## src/rtl/fetch_pkg.sv

```systemverilog
// Shared types and constants for the fetch stage: state encoding, default widths
// and the absolute branch-target table.
package fetch_pkg;

    localparam int unsigned ADefault    = 12;
    localparam int unsigned LutWDefault = 3;
    localparam int unsigned OffWDefault = 5;
    localparam int unsigned CntWDefault = 16;

    localparam int unsigned LutEntries = 2 ** LutWDefault;

    typedef enum logic [1:0] {
        StIdle   = 2'd0,
        StLoad   = 2'd1,
        StRun    = 2'd2,
        StHalted = 2'd3
    } fetch_state_e;

    // Absolute branch targets; entry i = 16*i. Edit here when programs change.
    localparam logic [ADefault-1:0] BrLut [LutEntries] = '{
        12'd0,  12'd16, 12'd32, 12'd48,
        12'd64, 12'd80, 12'd96, 12'd112
    };

endpackage

```

## src/rtl/branch_lut.sv

```systemverilog
// Combinational lookup of an absolute branch target from the package table.
module branch_lut
    import fetch_pkg::*;
#(
    parameter int unsigned A     = ADefault,
    parameter int unsigned LUT_W = LutWDefault
) (
    input  logic [LUT_W-1:0] tgt_idx,
    output logic [A-1:0]     target
);

    assign target = A'(BrLut[tgt_idx]);

endmodule

```

## src/rtl/fetch_unit.sv

```systemverilog
// Program counter and fetch sequencing: start/load handshake, absolute and
// relative branches, halt handling and a saturating retired-instruction counter.
module fetch_unit
    import fetch_pkg::*;
#(
    parameter int unsigned A     = ADefault,
    parameter int unsigned LUT_W = LutWDefault,
    parameter int unsigned OFF_W = OffWDefault,
    parameter int unsigned CNT_W = CntWDefault
) (
    input  logic             Clk,
    input  logic             Reset,
    input  logic             Start,
    input  logic [A-1:0]     StartAddr,
    input  logic             Halt,
    input  logic             BrTaken,
    input  logic             BrRel,
    input  logic [LUT_W-1:0] TgtIdx,
    input  logic [OFF_W-1:0] Offset,
    output logic [A-1:0]     ProgCtr,
    output logic             Done,
    output logic [CNT_W-1:0] RetCount
);

    fetch_state_e     state_q, state_d;
    logic [A-1:0]     pc_q, pc_d;
    logic             done_q, done_d;
    logic [CNT_W-1:0] cnt_q, cnt_d;
    logic [A-1:0]     lut_target;
    logic [A-1:0]     offset_ext;
    logic [CNT_W-1:0] cnt_sat_inc;

    branch_lut #(
        .A     (A),
        .LUT_W (LUT_W)
    ) u_branch_lut (
        .tgt_idx (TgtIdx),
        .target  (lut_target)
    );

    assign offset_ext  = {{(A - OFF_W){Offset[OFF_W-1]}}, Offset};
    assign cnt_sat_inc = (cnt_q == {CNT_W{1'b1}}) ? cnt_q : cnt_q + CNT_W'(1);

    always_comb begin
        state_d = state_q;
        pc_d    = pc_q;
        done_d  = done_q;
        cnt_d   = cnt_q;
        unique case (state_q)
            StIdle, StHalted: begin
                if (Start) begin
                    pc_d    = StartAddr;
                    cnt_d   = '0;
                    done_d  = 1'b0;
                    state_d = StLoad;
                end
            end
            StLoad: begin
                if (Start) begin
                    pc_d = StartAddr;
                end else begin
                    state_d = StRun;
                end
            end
            StRun: begin
                if (Start) begin
                    pc_d    = StartAddr;
                    cnt_d   = '0;
                    done_d  = 1'b0;
                    state_d = StLoad;
                end else begin
                    // Every non-start RUN cycle retires one instruction, halt included.
                    cnt_d = cnt_sat_inc;
                    if (Halt) begin
                        done_d  = 1'b1;
                        state_d = StHalted;
                    end else if (BrTaken && !BrRel) begin
                        pc_d = lut_target;
                    end else if (BrTaken) begin
                        pc_d = pc_q + offset_ext;
                    end else begin
                        pc_d = pc_q + A'(1);
                    end
                end
            end
            default: state_d = StIdle;
        endcase
    end

    always_ff @(posedge Clk) begin
        if (Reset) begin
            state_q <= StIdle;
            pc_q    <= '0;
            done_q  <= 1'b0;
            cnt_q   <= '0;
        end else begin
            state_q <= state_d;
            pc_q    <= pc_d;
            done_q  <= done_d;
            cnt_q   <= cnt_d;
        end
    end

    assign ProgCtr  = pc_q;
    assign Done     = done_q;
    assign RetCount = cnt_q;

endmodule
```

## config.mk

```make
export PLATFORM = asap7
export DESIGN_NAME = fetch_unit
export DESIGN_NICKNAME = d
export VERILOG_FILES = /design/src/rtl/fetch_pkg.sv /design/src/rtl/branch_lut.sv /design/src/rtl/fetch_unit.sv
export SDC_FILE = /design/constraint.sdc
export NUM_CORES = 1
export LEC_CHECK = 0
export ABC_AREA = 1
export BUFFER_PORTS_ARGS = -buffer_cell BUFx4_ASAP7_75t_R
export CORE_MARGIN = 1.2
export CORE_UTILIZATION = 42
export CORNER = WC
export DETAILED_ROUTE_END_ITERATION = 8
export HOLD_SLACK_MARGIN = 10.0
export PLACE_DENSITY = 0.67
export SYNTH_ARGS = -nofsm -noshare
export SYNTH_HDL_FRONTEND = slang
export SYNTH_SLANG_ARGS = --single-unit
```

## constraint.sdc

```tcl
# times in ps, capacitances in fF
create_clock -name Clk -period 1320 [get_ports Clk]
set_input_delay 132 -clock Clk [delete_from_list [all_inputs] [get_ports Clk]]
set_output_delay 132 -clock Clk [all_outputs]
set_load 2 [all_outputs]
```

==> summary.md, run 1 <==
| Metric | Value |
|---|---|
| Worst slack, placed | approximately 630 ps |
| Hold Fails Final Rpt | 0 |
| Sequential area share after synthesis | 0.246 |
| CTS hold repair buffers | 0 |
| Worst EP required | 1377 ps |
| Top FF cell, synth | DFFHQNx1 |
| RSZ-0062 raised after global routing | false |
| YS warnings | 1 |
| HP Start | RetCount[3]$_SDFFE_PP0P_ |
| Net switching power | around 0.017 mW |
| Critical path cell sequence | BUFx4 > INVx1 > AND3x1 > AND4x1 > AOI21x1 > INVx1 > OA21x2 > OA21x2 |
| Hold Path End | RetCount[3]$_SDFFE_PP0P_ |
| Post-synthesis register bit count | 31 |
| Worst skew pair latency | ~78 ps |
| GRT overflow | 0 |
| Row cnt | 34 |
| I/O pins | 55 |
| Synth top area cells | DFFHQNx1 25%, AOI21x1 11%, OAI21x1 8.6%, INVx1 7.9%, NOR2x1 7.1% |
| Die height | about 12 um |
| Diode count | 0 |
| Worst setup EP type | register |
| CP top delay family | simple AND/OR/NAND/NOR gates |
| Buf+Inv Stages, Crit Path | 3 |
| Status | complete, no violations |
| Slowest-stage cell, CP | AND3x1 |
| Final WL | approximately 720 um |
| Share of the synthesized area in the top cell type | 0.246 |
| Delay of the slowest critical-path stage | ~110 ps |
| Final design utilization | 0.517 |
| Flop pwr share | 0.391 |
| Fin crit share | 0.459 |
| DRC viols | 0 |
| # nets final | about 400 |
| Maximum clock rate | ~1.6 GHz |
| # Post-CTS Setup Buffers | 0 |
| Measured slew at the worst slew-check pin | between 200 and 250 ps |
| Reg2reg end | RetCount[8]$_SDFFE_PP0P_ |
| Post-layout min period | between 600 and 700 ps |
| Syn Inst Count | about 330 |
| Post-CTS sizing | 0 |
| Register-to-Register Path Depth | 7 |
| Yosys top cell by area | DFFHQNx1 |
| Area after DPL | roughly 43 um^2 |
| DPL Wire Length | about 600 um |
| Vias in the first global route | approximately 2.5k |
| Critical Path Fanout Max | 18 |
| H-tree Lvls | 2 |
| Avg Inst Size Synth | 0.112 um^2 |
| Mapped Area | 36.8 um^2 |
| FF-to-FF setup slack | 783 ps |
| Global placement routability congestion | around 0.54 |
| Placed Cells | between 400 and 500 |
| Final worst slack | approximately 710 ps |
| Number of max-cap violations | 0 |
| DR iter-0 viols | 57 |
| Drt wl/cell | approximately 1.6 um |
| Die area | about 140 um^2 |
| Pwr Total | 0.0598 mW |
| CP arrival | between 600 and 700 ps |
| Startpoint type of the worst setup path | input port |
| Clock Tree Buf Depth | 2 |
| First-pass GRT wire length | approximately 1200 um |
| Clock Pin Slew Worst Setup and Hold Paths | 48 ps |
| Most instantiated library cell after synthesis | INVx1 |
| Pleak | 575 nW |
| Core area | approximately 85 um^2 |
| Hold Path Class | reg -> reg |
| GRT Overall Usage | 0.0652 |
| FILL cells | approximately 500 |
| Area grow syn2layout | 20.0% |
| Syn nets | between 300 and 400 |
| Die Width | roughly 12 um |
| Starting Density | 0.431 |
| PwrDens | 1360 nW/um^2 |
| Vias | about 2.7k |
| Clock power frac | 0.335 |
| Fraction of layout cells with a size suffix above 1 | 0.311 |
| Async SR Flop Fraction | 0 |
| WHS | about 80 ps |
| WHS Path Cells | 1 |
| Final setup violation count | 0 |
| Port buffer count | between 50 and 60 |
| Num CTS Buffers | 5 |
| Largest net degree at the start of global routing | 19 |
| Layout Cells excl Fill | 448 |
| Synth top cells by count | 66 x INVx1, 34 x AOI21x1, 31 x DFFHQNx1 |
| Post-route ant nets | 0 |
| Critical path class | in -> reg |
| Final setup TNS | 0 ps |
| Reg2reg start | state_q[1]$_SDFFE_PP0P_ |
| TritonCTS Sinks | 31 |
| Switch share | 0.292 |
| Initial DRT Pass Iterations | 2 |
| Int Pwr | roughly 0.042 mW |
| CTS tree | done |
| Design area | 44.1 um^2 |
| Logic pwr share | 0.273 |
| Root buffer cell | BUFx2 |
| Relative slew slack | 0.296 |
| Maximum VDD drop | 599 uV |
| Clock Skews | between 7 and 8 ps |
| Max-slew violations | 0 |
| Distinct cells, synth | 34 |
| Via-per-instance ratio | ~6.1 |
==> power groups by stage <==
stage | Combinational, mW | Clock [mW] | Sequential (mW)
after floorplan | 0.0131 | 0 | 0.0242
after global placement | 0.0164 | 0 | 0.0243
after detailed placement | 0.0164 | 0 | 0.0243
after CTS | 0.0164 | 0.0203 | 0.0234
after global routing | 0.0172 | 0.0209 | 0.0235
final | 0.0164 | 0.0200 | 0.0234
==> sequential cells by signal, summed over array words and instances (netlist names) <==
signal	count
RetCount	16
ProgCtr	12
state_q	2
Done	1
==> area by class of cell <==
| type | count | area (um^2) | area share |
|---|---|---|---|
| multi-input combinational | 217 | 23.4 | 0.530 |
| sequential | 31 | 9.04 | 0.205 |
| timing repair buffer | 54 | 5.51 | 0.125 |
| inverter | 70 | 3.12 | 0.0707 |
| tap | 68 | 1.98 | 0.0449 |
| clock buffer | 8 | 1.08 | 0.0245 |
==> worst register-to-register path: cells and delay by family, from the launching register on <==
kind            cells  stage delay (ps)
compound gates      3              156
buf+inv             2              103
flops               1               94
simple gates        2              166
==> routing by layer <==
metal	routed length (um)	GRT usage	vias to the layer above
M1	-	-	1151
M2	312	0.157	1424
M3	324	0.120	111
M4	53	0.0218	33
M5	32	0.0204	0
M6	0	0	0
M7	0	0	-
==> cell families after synthesis <==
logic type | share of synthesized area
compound gates | 0.333
simple gates | 0.227
buf+inv | 0.118
flops | 0.246
xor+xnor | 0.0702
fa+ha+maj | 0.00555
==> worst max path at each step <==
stage,cells past startpoint,endpoint,startpoint
final,8,RetCount[8]$_SDFFE_PP0P_,Start
after CTS,8,RetCount[8]$_SDFFE_PP0P_,Start
after global placement,8,RetCount[8]$_SDFFE_PP0P_,Start
after global routing,8,RetCount[8]$_SDFFE_PP0P_,Start
after detailed placement,8,RetCount[8]$_SDFFE_PP0P_,Start
after floorplan,11,ProgCtr[10]$_SDFFE_PP0P_,BrTaken
==> cells in the final DEF (no fill, tap or decap), drive strengths merged, types with 2 or more instances in the layout <==
cell type / Yosys / routed
INV: 70 / 70
BUF: 10 / 62
AOI21: 34 / 34
DFFHQN: 31 / 31
NOR2: 31 / 31
OAI21: 27 / 27
AO21: 25 / 25
NAND2: 22 / 22
OA21: 17 / 17
XOR2: 16 / 16
AND2: 13 / 13
AND3: 12 / 12
OR3: 4 / 4
NAND3: 3 / 3
OA211: 3 / 3
AOI221: 2 / 2
AND4: 2 / 2
Power figures use the tool's default switching activity.
==> inputs of run 2 (changes only) <==
--- a/config.mk
+++ b/config.mk
@@ -12,7 +12,7 @@
 export CORNER = WC
 export DETAILED_ROUTE_END_ITERATION = 8
 export HOLD_SLACK_MARGIN = 10.0
-export PLACE_DENSITY = 0.67
+export PLACE_DENSITY = 0.69
 export SYNTH_ARGS = -nofsm -noshare
 export SYNTH_HDL_FRONTEND = slang
 export SYNTH_SLANG_ARGS = --single-unit
==> constraint.sdc (replaced) <==
# times in ps, capacitances in fF
create_clock -name Clk -period 500 [get_ports Clk]
set_input_delay 50 -clock Clk [delete_from_list [all_inputs] [get_ports Clk]]
set_output_delay 50 -clock Clk [all_outputs]
set_load 2 [all_outputs]
==> run 2 against run 1 <==
Effect of this change: cell count is 2.0% higher; sequential power grew to 2.6 times the previous value; hold slack got worse by 69 ps; count of clock-buffer cells in the layout unchanged; core utilization rose by 0.77 points; largest cell class unchanged; clock power increased to 2.6 times the previous value; via count grew 2.4%; critical path depth shrank 1; sequential share of layout area down 0.30 points; non-clock buffer count up 9.
==> summary.md, run 2 (synthesized netlist as in run 1, its figures left out) <==
| Metric | Value |
|---|---|
| Critical Path Fanout Max | 11 |
| TritonCTS Sinks | 31 |
| Die area | 138 um^2 |
| Reg2reg start | state_q[1]$_SDFFE_PP0P_ |
| Measured slew at the worst slew-check pin | approximately 150 ps |
| Max-slew violations | 0 |
| CTS tree | done |
| Post-route ant nets | 0 |
| I/O pins | 55 |
| Initial DRT Pass Iterations | 3 |
| CP arrival | about 510 ps |
| Number of max-cap violations | 0 |
| Startpoint type of the worst setup path | register |
| Worst setup EP type | register |
| Starting Density | 0.431 |
| RSZ-0062 raised after global routing | false |
| Area grow syn2layout | 21.8% |
| Vias | between 2k and 3k |
| Drt wl/cell | 1.59 um |
| PwrDens | 3530 nW/um^2 |
| GRT Overall Usage | 0.0674 |
| Design area | around 45 um^2 |
| HP Start | StartAddr[4] |
| Diode count | 0 |
| Hold Fails Final Rpt | 0 |
| Worst EP required | around 550 ps |
| Post-CTS sizing | 0 |
| Worst slack, placed | around 52 ps |
| Fraction of layout cells with a size suffix above 1 | 0.326 |
| Reg2reg end | RetCount[2]$_SDFFE_PP0P_ |
| Hold Path Class | in -> reg |
| Final setup violation count | 0 |
| WHS Path Cells | 3 |
| # nets final | ~420 |
| Core area | approximately 85 um^2 |
| GRT M3 Usage | 0.121 |
| Hold Path End | ProgCtr[4]$_SDFFE_PP0P_ |
| Clock Pin Slew Worst Setup and Hold Paths | 51 ps |
| GRT M4 Usage | 0.0207 |
| Status | complete, no violations |
| Global placement routability congestion | between 0.5 and 0.6 |
| Pwr Total | about 0.16 mW |
| CTS hold repair buffers | 2 |
| Relative slew slack | 0.520 |
| Most frequent cells in the layout | 66 x INVx1, 54 x BUFx4, 34 x AOI21x1 |
| DPL Wire Length | 604 um |
| Pleak | roughly 580 nW |
| Row cnt | 34 |
| Most common cell after layout, fill and taps aside | INVx1 |
| Maximum VDD drop | between 1000 and 1500 uV |
| Maximum clock rate | roughly 2.2 GHz |
| Root buffer cell | BUFx2 |
| Die Width | about 12 um |
| First-pass GRT wire length | about 1200 um |
| Post-layout min period | between 400 and 500 ps |
| Clock Tree Buf Depth | 2 |
| Via-per-instance ratio | ~6.1 |
| Final worst slack | about 46 ps |
| Register-to-Register Path Depth | 7 |
| Largest net degree at the start of global routing | 16 |
| Worst skew pair latency | about 78 ps |
| M2 usage | 0.166 |
| GRT overflow | 0 |
| FF-to-FF setup slack | around 46 ps |
| DR iter-0 viols | just over 40 |
| Num CTS Buffers | 5 |
| Vias in the first global route | ~2.7k |
| DRC viols | 0 |
| Port buffer count | 54 |
| # Post-CTS Setup Buffers | 0 |
| Die height | around 12 um |
| Final setup TNS | 0 ps |
| Critical path class | reg -> reg |
| Clock Skews | 8.71 ps |
| Fin crit share | 0.908 |
| Gr busiest metal | M2 |
| Area after DPL | around 43 um^2 |
| H-tree Lvls | 2 |
| Final WL | roughly 730 um |
| Max reg flops | 16 |
-- run 2: report_power, final --
| part | switching [mW] | internal (mW) |
|---|---|---|
| clock network | 0.0211 | 0.0317 |
| registers | 0.00215 | 0.0594 |
| logic | 0.0230 | 0.0199 |
| total | 0.0462 | 0.111 |
-- run 2: routing by layer --
layer	share of wire	routed length [um]
M7	0	0
M6	0	0
M5	0.043	31
M4	0.086	62
M3	0.44	320
M2	0.43	311
-- run 2: cell type report --
class / count / area, um^2
inverter: 70 / 3.12
sequential: 31 / 9.04
timing repair buffer: 63 / 6.17
multi-input combinational: 217 / 23.4
tap: 68 / 1.98
fill: 500 / 40.5
clock buffer: 8 / 1.08
-- run 2: worst max-delay path by stage --
stage                                    end                     from  slack (ps)
floorplan           RetCount[0]$_SDFFE_PP0P_  state_q[1]$_SDFFE_PP0P_          66
global placement    ProgCtr[11]$_SDFFE_PP0P_                  BrTaken          59
detailed placement  ProgCtr[10]$_SDFFE_PP0P_                  BrTaken          52
CTS                 ProgCtr[10]$_SDFFE_PP0P_  ProgCtr[0]$_SDFFE_PP0P_          50
global route        ProgCtr[10]$_SDFFE_PP0P_  ProgCtr[0]$_SDFFE_PP0P_          23
finish              RetCount[2]$_SDFFE_PP0P_  state_q[1]$_SDFFE_PP0P_          46
-- run 2: stage by stage --
step,util,hold WS [ps],instances
6_report,0.525,12.9,457
5_1_grt,0.525,10.2,457
4_1_cts,0.524,10.7,456
3_5_place_dp,0.510,84.0,446
3_3_place_gp,0.510,82.8,446
2_1_floorplan,-,61.4,328
-- run 2: worst max-delay path: stages, from the launching register on --
cell	delay, ps
DFFHQNx1	94
INVx1	37
AND3x1	67
AND4x1	61
AOI21x1	27
BUFx2	56
NAND2x1	45
AND3x1	43
==> inputs of run 3 (changes only) <==
--- a/config.mk
+++ b/config.mk
@@ -7,7 +7,6 @@
 export LEC_CHECK = 0
 export ABC_AREA = 1
 export BUFFER_PORTS_ARGS = -buffer_cell BUFx4_ASAP7_75t_R
-export CORE_MARGIN = 1.2
 export CORE_UTILIZATION = 42
 export CORNER = WC
 export DETAILED_ROUTE_END_ITERATION = 8
@@ -15,4 +14,6 @@
 export PLACE_DENSITY = 0.69
 export SYNTH_ARGS = -nofsm -noshare
 export SYNTH_HDL_FRONTEND = slang
+export SYNTH_HIERARCHICAL = 1
+export SYNTH_MINIMUM_KEEP_SIZE = 0
 export SYNTH_SLANG_ARGS = --single-unit
==> constraint.sdc (replaced) <==
# times in ps, capacitances in fF
create_clock -name Clk -period 410 [get_ports Clk]
set_input_delay 41 -clock Clk [delete_from_list [all_inputs] [get_ports Clk]]
set_output_delay 41 -clock Clk [all_outputs]
set_load 2 [all_outputs]
==> run 3 against run 2 <==
Effect of this change: the run now ends with negative setup slack unresolved; area after synthesis up 4.2%; die area shrank 3.5%; core utilization is 4.1 points higher; sequential share of layout area shrank 2.4 points; worst setup slack worse by 57 ps; first-iteration DRC count fell by 34%.
==> summary.md, run 3 <==
| Metric | Value |
|---|---|
| Post-route ant nets | 0 |
| Syn Inst Count | around 340 |
| Most used cell, CP | NOR2x1 |
| Row cnt | 35 |
| Layout Cells excl Fill | between 500 and 600 |
| Design area | between 50 and 60 um^2 |
| Relative slew slack | 0.584 |
| Root buffer cell | BUFx2 |
| Max-slew violations | 0 |
| Reg2reg end | RetCount[15]$_SDFFE_PP0P_ |
| Fraction of layout cells with a size suffix above 1 | 0.494 |
| Worst EP required | 469 ps |
| Largest net degree at the start of global routing | 22 |
| Global placement routability congestion | 0.561 |
| Clock Skews | 7.93 ps |
| Buf+Inv Stages, Crit Path | 0 |
| Share of the synthesized area in the top cell type | 0.236 |
| Critical path class | reg -> reg |
| DR iter-0 viols | 27 |
| Distinct cells, synth | 30 |
| Max reg flops | 16 |
| Worst setup EP type | register |
| H-tree Lvls | 2 |
| Mapped Area | around 38 um^2 |
| TritonCTS Sinks | 31 |
| Core area | 89.8 um^2 |
| GRT Overall Usage | 0.0708 |
| Final worst slack | -10.8 ps |
| CP arrival | 479 ps |
| Most instantiated library cell after synthesis | INVx1 |
| Async SR Flop Fraction | 0 |
| Measured slew at the worst slew-check pin | about 130 ps |
| Worst slack, placed | -4.98 ps |
| Synth top cells by count | 48 x INVx1, 36 x AOI21x1, 33 x NAND2x1 |
| Hold Path Class | in -> reg |
| Sequential area share after synthesis | 0.236 |
| Clock Pin Slew Worst Setup and Hold Paths | between 50 and 60 ps |
| Avg Inst Size Synth | between 0.1 and 0.15 um^2 |
| Final setup TNS | -40.0 ps |
| Maximum clock rate | 2.38 GHz |
| PwrDens | ~3500 nW/um^2 |
| Top FF cell, synth | DFFHQNx1 |
| Hold Fails Final Rpt | 0 |
| FILL cells | about 530 |
| Critical path depth | 10 |
| Worst setup path end | RetCount[15]$_SDFFE_PP0P_ |
| Number of max-cap violations | 0 |
| Area grow syn2layout | 32.6% |
| Delay of the slowest critical-path stage | a little over 100 ps |
| Num CTS Buffers | 5 |
| Register-to-Register Path Depth | 10 |
| Placed Cells | around 500 |
| Most common cell after layout, fill and taps aside | BUFx2 |
| Startpoint type of the worst setup path | register |
| Post-synthesis register bit count | 31 |
| Starting Density | 0.427 |
| RSZ-0062 raised after global routing | true |
| CTS tree | done |
| Die height | roughly 12 um |
| Pleak | roughly 700 nW |
| Maximum VDD drop | 1510 uV |
| Final WL | approximately 740 um |
| Reg2reg start | RetCount[1]$_SDFFE_PP0P_ |
| Area after DPL | between 40 and 50 um^2 |
| WHS | 25.1 ps |
| Die Width | 11.6 um |
| Failing checks | negative setup slack |
| Vias | 3,016 |
| Via-per-instance ratio | 5.83 |
| Drt wl/cell | between 1 and 1.5 um |
| FF-to-FF setup slack | -11 ps |
| I/O pins | 55 |
| Final setup violation count | 7 |
| Critical Path Fanout Max | 3 |
| First-pass GRT wire length | 1280 um |
| Post-layout min period | 421 ps |
| Initial DRT Pass Iterations | 4 |
| Die area | 133 um^2 |
| Vias in the first global route | approximately 3k |
| Port buffer count | 54 |
| Diode count | 0 |
| Clock Tree Buf Depth | 2 |
| Slowest-stage cell, CP | DFFHQNx1 |
| # nets final | 473 |
| GRT overflow | 0 |
| Worst skew pair latency | a little over 80 ps |
| DRC viols | 0 |
| Most frequent cells in the layout | 61 x BUFx2, 54 x BUFx4, 45 x INVx1 |
| Fin crit share | 1.03 |
| Critical path origin | RetCount[1]$_SDFFE_PP0P_ |
| DPL Wire Length | around 600 um |
| Status | complete, but fails checks |
| Synth top area cells | DFFHQNx1 24%, AOI21x1 11%, NAND2x1 7.5%, OA21x2 7.5%, XOR2x2 6.7% |
| Yosys top cell by area | DFFHQNx1 |
| CP top delay family | simple AND/OR/NAND/NOR gates |
| Critical path cell sequence | NOR2x2 > NAND2x2 > NOR3x1 > NAND3x1 > NOR2x1 > NAND3x1 > NOR2x1 > AOI21x1 > NOR3x1 > NOR2x1 |
| YS warnings | 33 |
-- run 3: worst min-delay path by stage --
stage	from	end	slack (ps)	depth (start not counted)
floorplan	Reset	ProgCtr[11]$_SDFFE_PP0P_	54	2
detailed placement	StartAddr[10]	ProgCtr[10]$_SDFFE_PP0P_	95	3
global route	StartAddr[11]	ProgCtr[11]$_SDFFE_PP0P_	19	4
finish	StartAddr[10]	ProgCtr[10]$_SDFFE_PP0P_	25	4
CTS	Start	state_q[1]$_SDFFE_PP0P_	24	3
global placement	StartAddr[10]	ProgCtr[10]$_SDFFE_PP0P_	94	3
-- run 3: layout make-up --
class / instances / area [um^2] / share of cell area
Inverter: 57 / 2.76 / 0.0542
Clock buffer: 6 / 0.569 / 0.0112
Timing Repair Buffer: 118 / 10.5 / 0.207
Tap cell: 70 / 2.04 / 0.0402
Tie cell: 9 / 0.394 / 0.00775
Clock inverter: 2 / 0.175 / 0.00344
Multi-Input combinational cell: 224 / 25.3 / 0.498
Sequential cell: 31 / 9.04 / 0.178
-- run 3: report_power, final --
group	switching (mW)	leakage [nW]	internal [mW]	total [mW]
combinational	0.0268	608	0.0287	0.0562
sequential	0.00144	81.6	0.0723	0.0738
clock	0.0291	11.8	0.0200	0.0491
total	0.0573	701	0.121	0.179
-- run 3: worst register-to-register path, stage by stage, from the launching register on --
cell	delay, ps
DFFHQNx1	103
NOR2x2	38
NAND2x2	29
NOR3x1	28
NAND3x1	36
NOR2x1	33
NAND3x1	33
NOR2x1	24
AOI21x1	30
NOR3x1	27
NOR2x1	18
-- run 3: what timing repair did --
item,4_1_cts,5_1_grt
endpoints found under the setup margin,17,21
endpoints found under the hold margin,16,0
hold buffers,6,0
setup buffers,2,5
pin swaps,9,17
gates resized for setup,7,10
-- run 3: stage by stage --
stage	utilization	power (mW)
5_1_grt	0.566	0.185
4_1_cts	0.557	0.179
3_3_place_gp	0.539	0.131
6_report	0.566	0.179
2_1_floorplan	-	0.115
3_5_place_dp	0.539	0.131
-- run 3: routing by layer --
metal / track usage / vias up / routed length, um
M1: - / 1274 / -
M2: 0.159 / 1576 / 313
M3: 0.143 / 133 / 353
M4: 0.0241 / 33 / 51
M5: 0.0169 / 0 / 25
M6: 0 / 0 / 0
M7: 0 / - / 0
-- run 3: cell families after synthesis --
logic type	after synthesis	synth area share
AO/OA/AOI/OAI	113	0.315
XOR/XNOR	17	0.0712
adder cells (fa/ha/maj)	3	0.0122
buffers and inverters	83	0.124
flip-flops	31	0.236
other	1	0.00114
AND/OR/NAND/NOR	91	0.240
